### src/rtl/schoening_solver_pkg.sv
// schoening_solver_pkg: shared types, constants and width helper for the Schoening solver
package schoening_solver_pkg;
    typedef enum logic [1:0] {IDLE, INIT, CHECK, DONE} state_t;
    localparam logic [31:0] LFSR_TAPS = 32'h8020_0003;
    function automatic int log2c(input int v);
        int r;
        r = 1;
        for (int i = 1; i < 31; i++) if ((1 << i) < v) r = i + 1;
        return r;
    endfunction
endpackage

### src/rtl/schoening_solver_if.sv
// schoening_solver_if: formula load port plus start/done search handshake
interface schoening_solver_if
    import schoening_solver_pkg::*;
#(
    parameter int N = 32,
    parameter int M = 16,
    parameter int K = 3,
    parameter int TRIES = 64
);
    logic                        load_en;
    logic [log2c(M)-1:0]         load_clause;
    logic [log2c(K)-1:0]         load_slot;
    logic [log2c(N+1):0]         load_lit;
    logic                        start;
    logic                        busy;
    logic                        done;
    logic                        sat;
    logic [N-1:0]                solution;
    logic [log2c(TRIES+1)-1:0]   tries_used;
    modport master(output load_en, load_clause, load_slot, load_lit, start,
                   input busy, done, sat, solution, tries_used);
    modport slave(input load_en, load_clause, load_slot, load_lit, start,
                  output busy, done, sat, solution, tries_used);
endinterface

### src/rtl/schoening_solver_unsat_select.sv
// unsat_select: fair pick of one unsatisfied clause via rotate / priority-encode / rotate back
module unsat_select
    import schoening_solver_pkg::*;
#(
    parameter int M = 16
) (
    input  logic [M-1:0]          unsat,
    input  logic [log2c(M)-1:0]   rot,
    output logic [M-1:0]          pick,
    output logic                  none
);
    logic [M-1:0] rl, first;
    always_comb begin
        rl    = M'(({unsat, unsat} << rot) >> M);
        first = rl & (~rl + 1'b1);
        pick  = M'({first, first} >> rot);
        none  = ~|unsat;
    end
endmodule

### src/rtl/schoening_solver.sv
// schoening_solver: loadable CNF store plus Schoening random-walk search engine
module schoening_solver
    import schoening_solver_pkg::*;
#(
    parameter int N = 32,
    parameter int M = 16,
    parameter int K = 3,
    parameter int FLIPS = 96,
    parameter int TRIES = 64,
    parameter logic [31:0] SEED = 32'hACE1_0001
) (
    input logic clk,
    input logic reset,
    schoening_solver_if.slave bus
);
    localparam int CW = log2c(M);
    localparam int LSW = log2c(K);
    // one spare index bit so an all-ones index always lies beyond N-1
    localparam int VW = log2c(N + 1);
    localparam int LW = VW + 1;
    localparam int TW = log2c(TRIES + 1);
    localparam int FW = log2c(FLIPS + 1);
    localparam logic [LW-1:0] PAD = '1;
    localparam logic [31:0] SEED_NZ = (SEED == 32'd0) ? 32'd1 : SEED;

    state_t            state;
    logic [31:0]       lfsr;
    logic [LW-1:0]     lits [M][K];
    logic [N-1:0]      asg, flip_mask, init_asg;
    logic [FW-1:0]     flip_cnt;
    logic [M-1:0]      unsat, pick;
    logic              none;
    logic [CW-1:0]     raw_c, r_c;
    logic [LSW-1:0]    raw_l, r_l;
    logic [VW-1:0]     chosen;
    logic              loadable;

    function automatic logic lit_true(input logic [LW-1:0] l, input logic [N-1:0] a);
        lit_true = 1'b0;
        for (int i = 0; i < N; i++) if (l[LW-1:1] == VW'(i) && a[i] == l[0]) lit_true = 1'b1;
    endfunction

    assign raw_c = lfsr[CW-1:0];
    assign raw_l = lfsr[CW+LSW-1:CW];
    assign r_c = ({1'b0, raw_c} >= (CW+1)'(M)) ? raw_c - CW'(M) : raw_c;
    assign r_l = ({1'b0, raw_l} >= (LSW+1)'(K)) ? raw_l - LSW'(K) : raw_l;
    assign loadable = (state == IDLE) || (state == DONE);

    always_comb begin
        unsat = '0;
        for (int c = 0; c < M; c++) begin
            unsat[c] = 1'b1;
            for (int s = 0; s < K; s++) if (lit_true(lits[c][s], asg)) unsat[c] = 1'b0;
        end
    end

    unsat_select #(.M(M)) u_sel (.unsat(unsat), .rot(r_c), .pick(pick), .none(none));

    always_comb begin
        chosen = '0;
        flip_mask = '0;
        init_asg = '0;
        for (int c = 0; c < M; c++) if (pick[c]) chosen = lits[c][r_l][LW-1:1];
        for (int i = 0; i < N; i++) begin
            flip_mask[i] = (chosen == VW'(i));
            init_asg[i] = lfsr[i % 32];
        end
    end

    always_ff @(posedge clk or negedge reset)
        if (!reset) lfsr <= SEED_NZ;
        else lfsr <= {1'b0, lfsr[31:1]} ^ (lfsr[0] ? LFSR_TAPS : 32'd0);

    always_ff @(posedge clk or negedge reset)
        if (!reset) begin
            for (int c = 0; c < M; c++)
                for (int s = 0; s < K; s++) lits[c][s] <= PAD;
        end else if (loadable && bus.load_en && {1'b0, bus.load_clause} < (CW+1)'(M)
                     && {1'b0, bus.load_slot} < (LSW+1)'(K))
            lits[bus.load_clause][bus.load_slot] <= bus.load_lit;

    always_ff @(posedge clk or negedge reset)
        if (!reset) begin
            state <= IDLE;
            asg <= '0;
            flip_cnt <= '0;
            bus.busy <= 1'b0;
            bus.done <= 1'b0;
            bus.sat <= 1'b0;
            bus.solution <= '0;
            bus.tries_used <= '0;
        end else case (state)
            IDLE, DONE: if (bus.start) begin
                state <= INIT;
                bus.busy <= 1'b1;
                bus.done <= 1'b0;
                bus.sat <= 1'b0;
                bus.tries_used <= '0;
            end
            INIT: begin
                asg <= init_asg;
                flip_cnt <= FW'(FLIPS);
                bus.tries_used <= bus.tries_used + 1'b1;
                state <= CHECK;
            end
            CHECK: if (none) begin
                state <= DONE;
                bus.busy <= 1'b0;
                bus.done <= 1'b1;
                bus.sat <= 1'b1;
                bus.solution <= asg;
            end else if (flip_cnt == '0 && bus.tries_used == TW'(TRIES)) begin
                state <= DONE;
                bus.busy <= 1'b0;
                bus.done <= 1'b1;
                bus.sat <= 1'b0;
                bus.solution <= '0;
            end else if (flip_cnt == '0) state <= INIT;
            else begin
                asg <= asg ^ flip_mask;
                flip_cnt <= flip_cnt - 1'b1;
            end
            default: state <= IDLE;
        endcase
endmodule
### src/flat_wrapper.sv
// flat-port wrapper written by rule: the top's interface ports become plain ports
module schoening_solver_flat import schoening_solver_pkg::*;
#(
    parameter int N = 32,
    parameter int M = 16,
    parameter int K = 3,
    parameter int FLIPS = 96,
    parameter int TRIES = 64,
    parameter logic [31:0] SEED = 32'hACE1_0001
)
  (clk, reset, bus_load_en, bus_load_clause, bus_load_slot, bus_load_lit, bus_start, bus_busy, bus_done, bus_sat, bus_solution, bus_tries_used);
  schoening_solver_if #(.N(N), .M(M), .K(K), .TRIES(TRIES)) bus_i ();
  input logic clk;
  input logic reset;
  input wire logic [$bits(bus_i.load_en)-1:0] bus_load_en;
  input wire logic [$bits(bus_i.load_clause)-1:0] bus_load_clause;
  input wire logic [$bits(bus_i.load_slot)-1:0] bus_load_slot;
  input wire logic [$bits(bus_i.load_lit)-1:0] bus_load_lit;
  input wire logic [$bits(bus_i.start)-1:0] bus_start;
  output wire logic [$bits(bus_i.busy)-1:0] bus_busy;
  output wire logic [$bits(bus_i.done)-1:0] bus_done;
  output wire logic [$bits(bus_i.sat)-1:0] bus_sat;
  output wire logic [$bits(bus_i.solution)-1:0] bus_solution;
  output wire logic [$bits(bus_i.tries_used)-1:0] bus_tries_used;
  assign bus_i.load_en = bus_load_en;
  assign bus_i.load_clause = bus_load_clause;
  assign bus_i.load_slot = bus_load_slot;
  assign bus_i.load_lit = bus_load_lit;
  assign bus_i.start = bus_start;
  assign bus_busy = bus_i.busy;
  assign bus_done = bus_i.done;
  assign bus_sat = bus_i.sat;
  assign bus_solution = bus_i.solution;
  assign bus_tries_used = bus_i.tries_used;
  schoening_solver #(.N(N), .M(M), .K(K), .FLIPS(FLIPS), .TRIES(TRIES), .SEED(SEED)) u_core (.clk(clk), .reset(reset), .bus(bus_i));
endmodule
### config.mk
export PLATFORM = ihp-sg13g2
export DESIGN_NAME = schoening_solver_flat
export DESIGN_NICKNAME = d
export VERILOG_FILES = /design/src/rtl/schoening_solver_pkg.sv /design/src/rtl/schoening_solver_if.sv /design/src/rtl/schoening_solver_unsat_select.sv /design/src/rtl/schoening_solver.sv /design/src/flat_wrapper.sv
export SDC_FILE = /design/constraint.sdc
export NUM_CORES = 2
export LEC_CHECK = 0
export BUFFER_PORTS_ARGS = -buffer_cell sg13g2_buf_2
export CAP_MARGIN = 30
export CORE_ASPECT_RATIO = 1.5
export CORE_UTILIZATION = 65
export DETAILED_ROUTE_END_ITERATION = 7
export PLACE_DENSITY = 0.81
export SYNTH_ARGS = -nofsm -noshare
export SYNTH_HDL_FRONTEND = slang
export SYNTH_SLANG_ARGS = --single-unit
### constraint.sdc
create_clock -name clk -period 12 [get_ports clk]
set_input_delay 1.2 -clock clk [delete_from_list [all_inputs] [get_ports clk]]
set_output_delay 1.2 -clock clk [all_outputs]
set_load 0.05 [all_outputs]
After elaboration in Yosys (flattened, before gate mapping)

Index checks and enable logic that the tools add are counted.

Logic and storage cells: 6428
Input port bits: 17
Flip-flop bits (word level): 451
Output and inout port bits: 42

Magnitude comparators: 7
Shifts and indexed selects: 2
Mux-type cells: 1682
Add/subtract/negate cells: 4
Equality and inequality tests: 3066
Reduce and logical (&&, ||, !) cells: 1603
Bitwise operators: 7

Operators with widths:

| cell                                           | count |
|---|---|
| == test 6 x 5 -> 1 bit (second input constant) | 784 |
| == test 6 x 4 -> 1 bit (second input constant) | 392 |
| 2-to-1 mux 1 bit                               | 1591 |
| logical AND 1 bit                              | 1541 |
| == test 1 bit                                  | 1536 |
| == test 6 x 3 -> 1 bit (second input constant) | 196 |
| == test 6 x 2 -> 1 bit (second input constant) | 98 |
| bitwise mux 336 bit                            | 1 |
| == test 6 x 1 -> 1 bit (second input constant) | 49 |
| zero test 6 bit                                | 49 |
| 2-to-1 mux 7 bit                               | 37 |
| binary-select mux 7 bit (select 2 bit)         | 16 |
| 2-to-1 mux 32 bit                              | 6 |
| 2-to-1 mux 6 bit                               | 16 |
| demux 21 bit (select 4 bit)                    | 1 |
| one-hot mux 32 bit (2 select lines)            | 1 |
| left shift 32 x 4 -> 32 bit                    | 1 |
| right shift 32 x 4 -> 16 bit                   | 1 |
| bitwise XOR 31 x 32 -> 32 bit                  | 1 |
| bitwise XOR 32 bit                             | 1 |
| one-hot mux 7 bit (2 select lines)             | 2 |
| 2-to-1 mux 21 bit                              | 1 |
| adder 16 x 1 -> 16 bit (second input constant) | 1 |
| AND 16 bit                                     | 1 |
| other kinds (32)                               | 48 |

Depth between registers and ports, before layout

Depth after elaboration: 64
Mapped depth: 35
Mapped depth without buffers: 21

Modules after synthesis

From an unflattened synthesis, not the netlist that was laid out.

Cell total of the unflattened synthesis: 8904
Area total of the unflattened synthesis: 102455.8 um^2

Modules (own cells, without submodules):

| module           | area an instance (um^2) | seq. area each (um^2) | cells each | instances |
|---|---|---|---|---|
| schoening_solver | 97624.5                 | 22093.9               | 8571       | 1 |
| unsat_select     | 4831.2                  | 0.0                   | 333        | 1 |

Worst setup path after synthesis

No wires, ideal clock.

Path kind: flip-flop to flip-flop
Start: reg u_core.asg[19]
End: reg u_core.asg[29]
Buffers on the path: 11
Stages on the path, launching flop included: 33
Required time: 11.862 ns
Period minus slack after synthesis: 4.004 ns
Library setup time: 0.138 ns
Setup slack: 7.996 ns
Arrival time: 3.866 ns
Cell sequence: dfrbpq_1 -> buf_8 -> buf_16 -> buf_16 -> nor2b_1 -> mux4_1 -> a22oi_1 -> nand4_1 -> or4_1 -> or4_1 -> a221oi_1 -> buf_8 -> buf_16 -> a221oi_1 -> nor4_2 -> nor3_2 -> o21ai_1 -> buf_8 -> or4_2 -> buf_8 -> o21ai_1 -> buf_4 -> mux2_2 -> buf_8 -> a221oi_1 -> and4_1 -> nand4_1 -> or4_1 -> buf_8 -> nor4_2 -> buf_4 -> a21oi_1 -> a221oi_1

Longest elaborated chain between the ends: 45
Elaborated cells on any way between the ends: 798
Those cells by class: add/sub: 1; eq/ne: 50; shift: 2; mux: 692; bitwise: 3; reduce/logical: 50

Ends and longest elaborated chain:

| item                                | line                                | text |
|---|---|---|
| start: declaration                  | schoening_solver.sv:29              | `logic [N-1:0] asg, flip_mask, init_asg;` |
| start signal: assignment            | schoening_solver.sv:101             | `asg <= init_asg;` |
| start signal: assignment            | schoening_solver.sv:120             | `asg <= asg ^ flip_mask;` |
| == test 1 bit                       | schoening_solver.sv:40              | `for (int i = 0; i < N; i++) if (l[LW-1:1] == VW'(i) && a[i] == l[0]) lit_true = 1'b1;` |
| logical AND 1 bit                   | schoening_solver.sv:40              |  |
| 2-to-1 mux 1 bit (13 in a row)      | schoening_solver.sv:40              |  |
| 2-to-1 mux 1 bit (3 in a row)       | schoening_solver.sv:53              | `for (int s = 0; s < K; s++) if (lit_true(lits[c][s], asg)) unsat[c] = 1'b0;` |
| left shift 32 x 4 -> 32 bit         | schoening_solver_unsat_select.sv:14 | `rl = M'(({unsat, unsat} << rot) >> M);` |
| NOT 16 bit                          | schoening_solver_unsat_select.sv:15 | `first = rl & (~rl + 1'b1);` |
| adder 16 x 1 -> 16 bit              | schoening_solver_unsat_select.sv:15 |  |
| AND 16 bit                          | schoening_solver_unsat_select.sv:15 |  |
| right shift 32 x 4 -> 16 bit        | schoening_solver_unsat_select.sv:16 | `pick = M'({first, first} >> rot);` |
| 2-to-1 mux 6 bit (16 in a row)      | schoening_solver.sv:63              | `for (int c = 0; c < M; c++) if (pick[c]) chosen = lits[c][r_l][LW-1:1];` |
| == test 6 x 5 -> 1 bit              | schoening_solver.sv:65              | `flip_mask[i] = (chosen == VW'(i));` |
| bitwise XOR 32 bit                  | schoening_solver.sv:120             |  |
| 2-to-1 mux 32 bit                   | schoening_solver.sv:118             | `end else if (flip_cnt == '0) state <= INIT;` |
| 2-to-1 mux 32 bit                   | schoening_solver.sv:112             | `end else if (flip_cnt == '0 && bus.tries_used == TW'(TRIES)) begin` |
| 2-to-1 mux 32 bit                   | schoening_solver.sv:106             | `CHECK: if (none) begin` |
| one-hot mux 32 bit (2 select lines) | schoening_solver.sv:92              | `end else case (state)` |

Parallel ways exist; a longest one is shown, timed or not. The select of a mux whose other input is x is not followed.
A chain may end at the register's enable or synchronous reset.

Worst setup path in the final report

Start: reg u_core.asg[2]
End: reg u_core.asg[15]

Longest elaborated chain between the ends: 62
Elaborated cells on any way between the ends: 1614
Those cells by class: add/sub: 1; eq/ne: 50; shift: 2; mux: 1508; bitwise: 3; reduce/logical: 50

Ends and longest elaborated chain:

| item                                | line |
|---|---|
| == test 1 bit                       | schoening_solver.sv:40 |
| logical AND 1 bit                   | schoening_solver.sv:40 |
| 2-to-1 mux 1 bit (30 in a row)      | schoening_solver.sv:40 |
| 2-to-1 mux 1 bit (3 in a row)       | schoening_solver.sv:53 |
| left shift 32 x 4 -> 32 bit         | schoening_solver_unsat_select.sv:14 |
| NOT 16 bit                          | schoening_solver_unsat_select.sv:15 |
| adder 16 x 1 -> 16 bit              | schoening_solver_unsat_select.sv:15 |
| AND 16 bit                          | schoening_solver_unsat_select.sv:15 |
| right shift 32 x 4 -> 16 bit        | schoening_solver_unsat_select.sv:16 |
| 2-to-1 mux 6 bit (16 in a row)      | schoening_solver.sv:63 |
| == test 6 x 4 -> 1 bit              | schoening_solver.sv:65 |
| bitwise XOR 32 bit                  | schoening_solver.sv:120 |
| 2-to-1 mux 32 bit                   | schoening_solver.sv:118 |
| 2-to-1 mux 32 bit                   | schoening_solver.sv:112 |
| 2-to-1 mux 32 bit                   | schoening_solver.sv:106 |
| one-hot mux 32 bit (2 select lines) | schoening_solver.sv:92 |

Parallel ways exist; a longest one is shown, timed or not. The select of a mux whose other input is x is not followed.

==> results.py <==
metrics = {
    "final_layout": {
        "fin_area_mm2": 0.112,
        "area_delta_synth_final_pct": -7.33,
        "drive_gt1_share_pct": 2.79,
        "fin_nets": 9367,
        "seqCellArea_mm2": 0.0221,
        "multi_input_area_mm2": 0.0739,
        "fill_cells": 10193,
        "antenna_cells": 0,
        "fin_util_pct": 60.6,
    },
    "critical_path": {
        "r2r_start": "u_core.asg[2]",
        "crit_fanout": 8,
        "cp_slowest_stage_delay_ns": 0.74,
        "worstSetupPathType": "register to register",
        "cp-start-kind": "register",
        "reg2reg_to": "u_core.asg[15]",
        "r2r_cells": 26,
        "crit_slowest_cell": "nor4_1",
        "rrSetupSlack_ns": 4.65,
        "worstPathArrival_ns": 7.56,
        "critPathRequiredTime_ns": 12.21,
        "crit_path_end_kind": "register",
    },
    "route": {
        "vias": 81137,
        "viasPerCell": 8.67,
        "wl_per_cell_um": 43.0,
        "drt_iter0_markers": 13058,
        "wirelength_um": 402000,
        "post-route-drc-count": 0,
        "postRouteAntennaNets": 0,
        "drt_first_pass_iters": 8,
    },
    "worst_hold_path": {
        "hold_class": "register to register",
        "worstHoldEndpoint": "u_core.init_asg[26]",
        "hold_depth": 0,
        "hp-start": "u_core.init_asg[27]",
    },
    "sta": {
        "finalHoldViolCount": 0,
        "fin_crit_ns": 7.35,
        "setup_ws_ns": 4.65,
        "tns_ns": 0,
        "fmax_mhz": 136,
        "drv_fanout": 1,
        "fin_crit_sh_pct": 61.2,
        "fin_skew_ns": 0.0449,
        "finalSetupViolations": 0,
        "rsz0062_at_grt": "false",
        "worst_pin_slew_ns": 1.33,
        "slew_headroom_pct": 47.0,
        "drv_slew": 0,
    },
    "clocking": {
        "hold_buffers": 0,
        "cts_sinks": 451,
        "post_cts_resized": 0,
        "post-cts-setup-buffers": 0,
        "clockRootBuffer": "buf_16",
        "ctsHtreeMaxLevel": 4,
        "insertion_delay_ns": 0.38,
        "cts_buffers": 74,
        "cts.reportedPaths.clkPinSlew_ns": 0.03,
        "cts_tree": "built",
        "clockBufferDepth": 3,
    },
    "floorplan": {
        "dieArea_mm2": 0.217,
        "tapCellCount": 0,
        "core_area_mm2": 0.184,
        "chipWidth_um": 387,
        "num_rows": 139,
        "die_y_um": 562,
        "io_pins": 59,
        "start_util_pct": 65.4,
    },
    "yosys": {
        "synthCells": 9486,
        "synth_top_area_share_pct": 18.3,
        "syn_nets": 9503,
        "yosysWarnings": 1,
        "ys_types": 43,
        "synth_seq_cells": 451,
        "yosys.area.top_type": "dfrbpq_1",
        "avgSynthCellArea_um2": 12.7,
        "syn_area_mm2": 0.120,
        "synth_seq_area_share_pct": 18.3,
        "ys_top_cells_by_area": "dfrbpq_1 18%, buf_8 7.9%, o21ai_1 7.3%",
    },
    "grt": {
        "grt_use_total_pct": 22.9,
        "antenna_found_initial": 0,
        "grt_pass1_wl_um": 566000,
        "grt_pass1_vias": 68513,
        "overflow": 0,
        "grt_max_degree": 17,
    },
    "placed_design": {
        "placed_area_mm2": 0.108,
        "portBuffers": 58,
        "gp_congestion": 0.807,
        "hpwl_um": 316000,
        "place_ws_ns": 5.13,
    },
    "pwr": {
        "p_leak_nw": 5040,
        "vdd_drop_max_mv": 1.45,
        "p_per_area_mw_per_mm2": 32.2,
    },
    "run": {
        "cap_violations": 0,
    },
    "status": {
        "status": "finished with violations",
        "violations": "max-fanout violations",
    },
}
per-layer routing:
metal	GRT usage, %	wire length [um]	share of wire (%)
Metal2	49.5	136000	34
Metal3	31.4	147000	37
Metal4	12.7	108000	27
Metal5	0.507	11600	2.9
sequential cells by signal, indices dropped and copies added, names as in the netlist:
| name | flops |
|---|---|
| u_core.init_asg | 32 |
| u_core.bus.sat | 1 |
| u_core.flip_cnt | 7 |
| u_core.asg | 32 |
| u_core.state | 2 |
| u_core.bus.tries_used | 7 |
| u_core.lits | 336 |
| u_core.bus.solution | 32 |
| u_core.bus.busy | 1 |
| u_core.bus.done | 1 |
critical path: cells and delay by family, from the launching register on:
family,cells,cell delay [ns]
buffers and inverters,5,1.47
AOI/OAI and AO/OA,6,1.43
DFF,1,0.34
and+or+nand+nor,15,3.94
through the flow:
stage	instances	power, mW	hold WS, ns
final	9356	3.59	0.198
after CTS	9356	3.58	0.187
after floorplan	9486	2.05	0.191
after global routing	9356	3.64	0.175
after global placement	9274	2.09	0.196
after detailed placement	9274	2.10	0.197
synth_stat cells, drive strengths merged:
| cell type | number |
|---|---|
| or4 | 63 |
| or3 | 99 |
| a21oi | 361 |
| buf | 1600 |
| nand2 | 879 |
| nand4 | 254 |
| nand2b | 270 |
| a22oi | 455 |
| or2 | 89 |
| nor4 | 215 |
| nand3b | 170 |
| and3 | 78 |
| nor3 | 373 |
| a21o | 145 |
| nor2b | 428 |
| inv | 297 |
| mux2 | 380 |
| xor2 | 83 |
| nand3 | 480 |
| dfrbpq | 451 |
| xnor2 | 71 |
| o21ai | 975 |
| mux4 | 41 |
| and4 | 55 |
| and2 | 223 |
| a221oi | 335 |
| nor2 | 616 |
layout by cell type (no fill, tap or decap), types with 353 or more instances in the layout:
master / count
a21oi_1: 353
a22oi_1: 455
buf_1: 1330
dfrbpq_1: 451
mux2_1: 379
nand2_1: 877
nand3_1: 480
nor2_1: 610
nor2b_1: 427
nor3_1: 367
o21ai_1: 975
logic make-up after synthesis:
kind of cell	synth area share, %
AO/OA/AOI/OAI	19.8
flip-flops	18.3
buffers and inverters	20.3
multiplexers	7.02
XOR/XNOR	1.86
AND/OR/NAND/NOR	32.7
power by group:
part / total [mW] / internal, mW / switching (mW)
combinational: 0.0605 / 0.00789 / 0.0516
sequential: 2.02 / 2.02 / 0
clock: 1.51 / 0.992 / 0.516
total: 3.59 / 3.02 / 0.567
layout make-up:
| cell class | instances | share of cell area (%) |
|---|---|---|
| Multi-Input combinational cell | 7138 | 66.2 |
| Timing Repair Buffer | 1388 | 9.12 |
| Clock buffer | 82 | 3.33 |
| Sequential cell | 451 | 19.8 |
| Inverter | 297 | 1.59 |
worst max path at each step:
stage | slack [ns] | end | from | cells after the start
6_report | 4.65 | u_core.asg[15] | u_core.asg[2] | 26
5_1_grt | 4.41 | u_core.asg[15] | u_core.asg[2] | 26
4_1_cts | 5.13 | u_core.asg[15] | u_core.asg[2] | 26
3_5_place_dp | 5.13 | u_core.asg[15] | u_core.asg[2] | 26
3_3_place_gp | 5.26 | u_core.asg[11] | u_core.asg[18] | 24
2_1_floorplan | 8.00 | u_core.asg[29] | u_core.asg[19] | 32
Note: power is estimated with default switching activity, not from simulation.
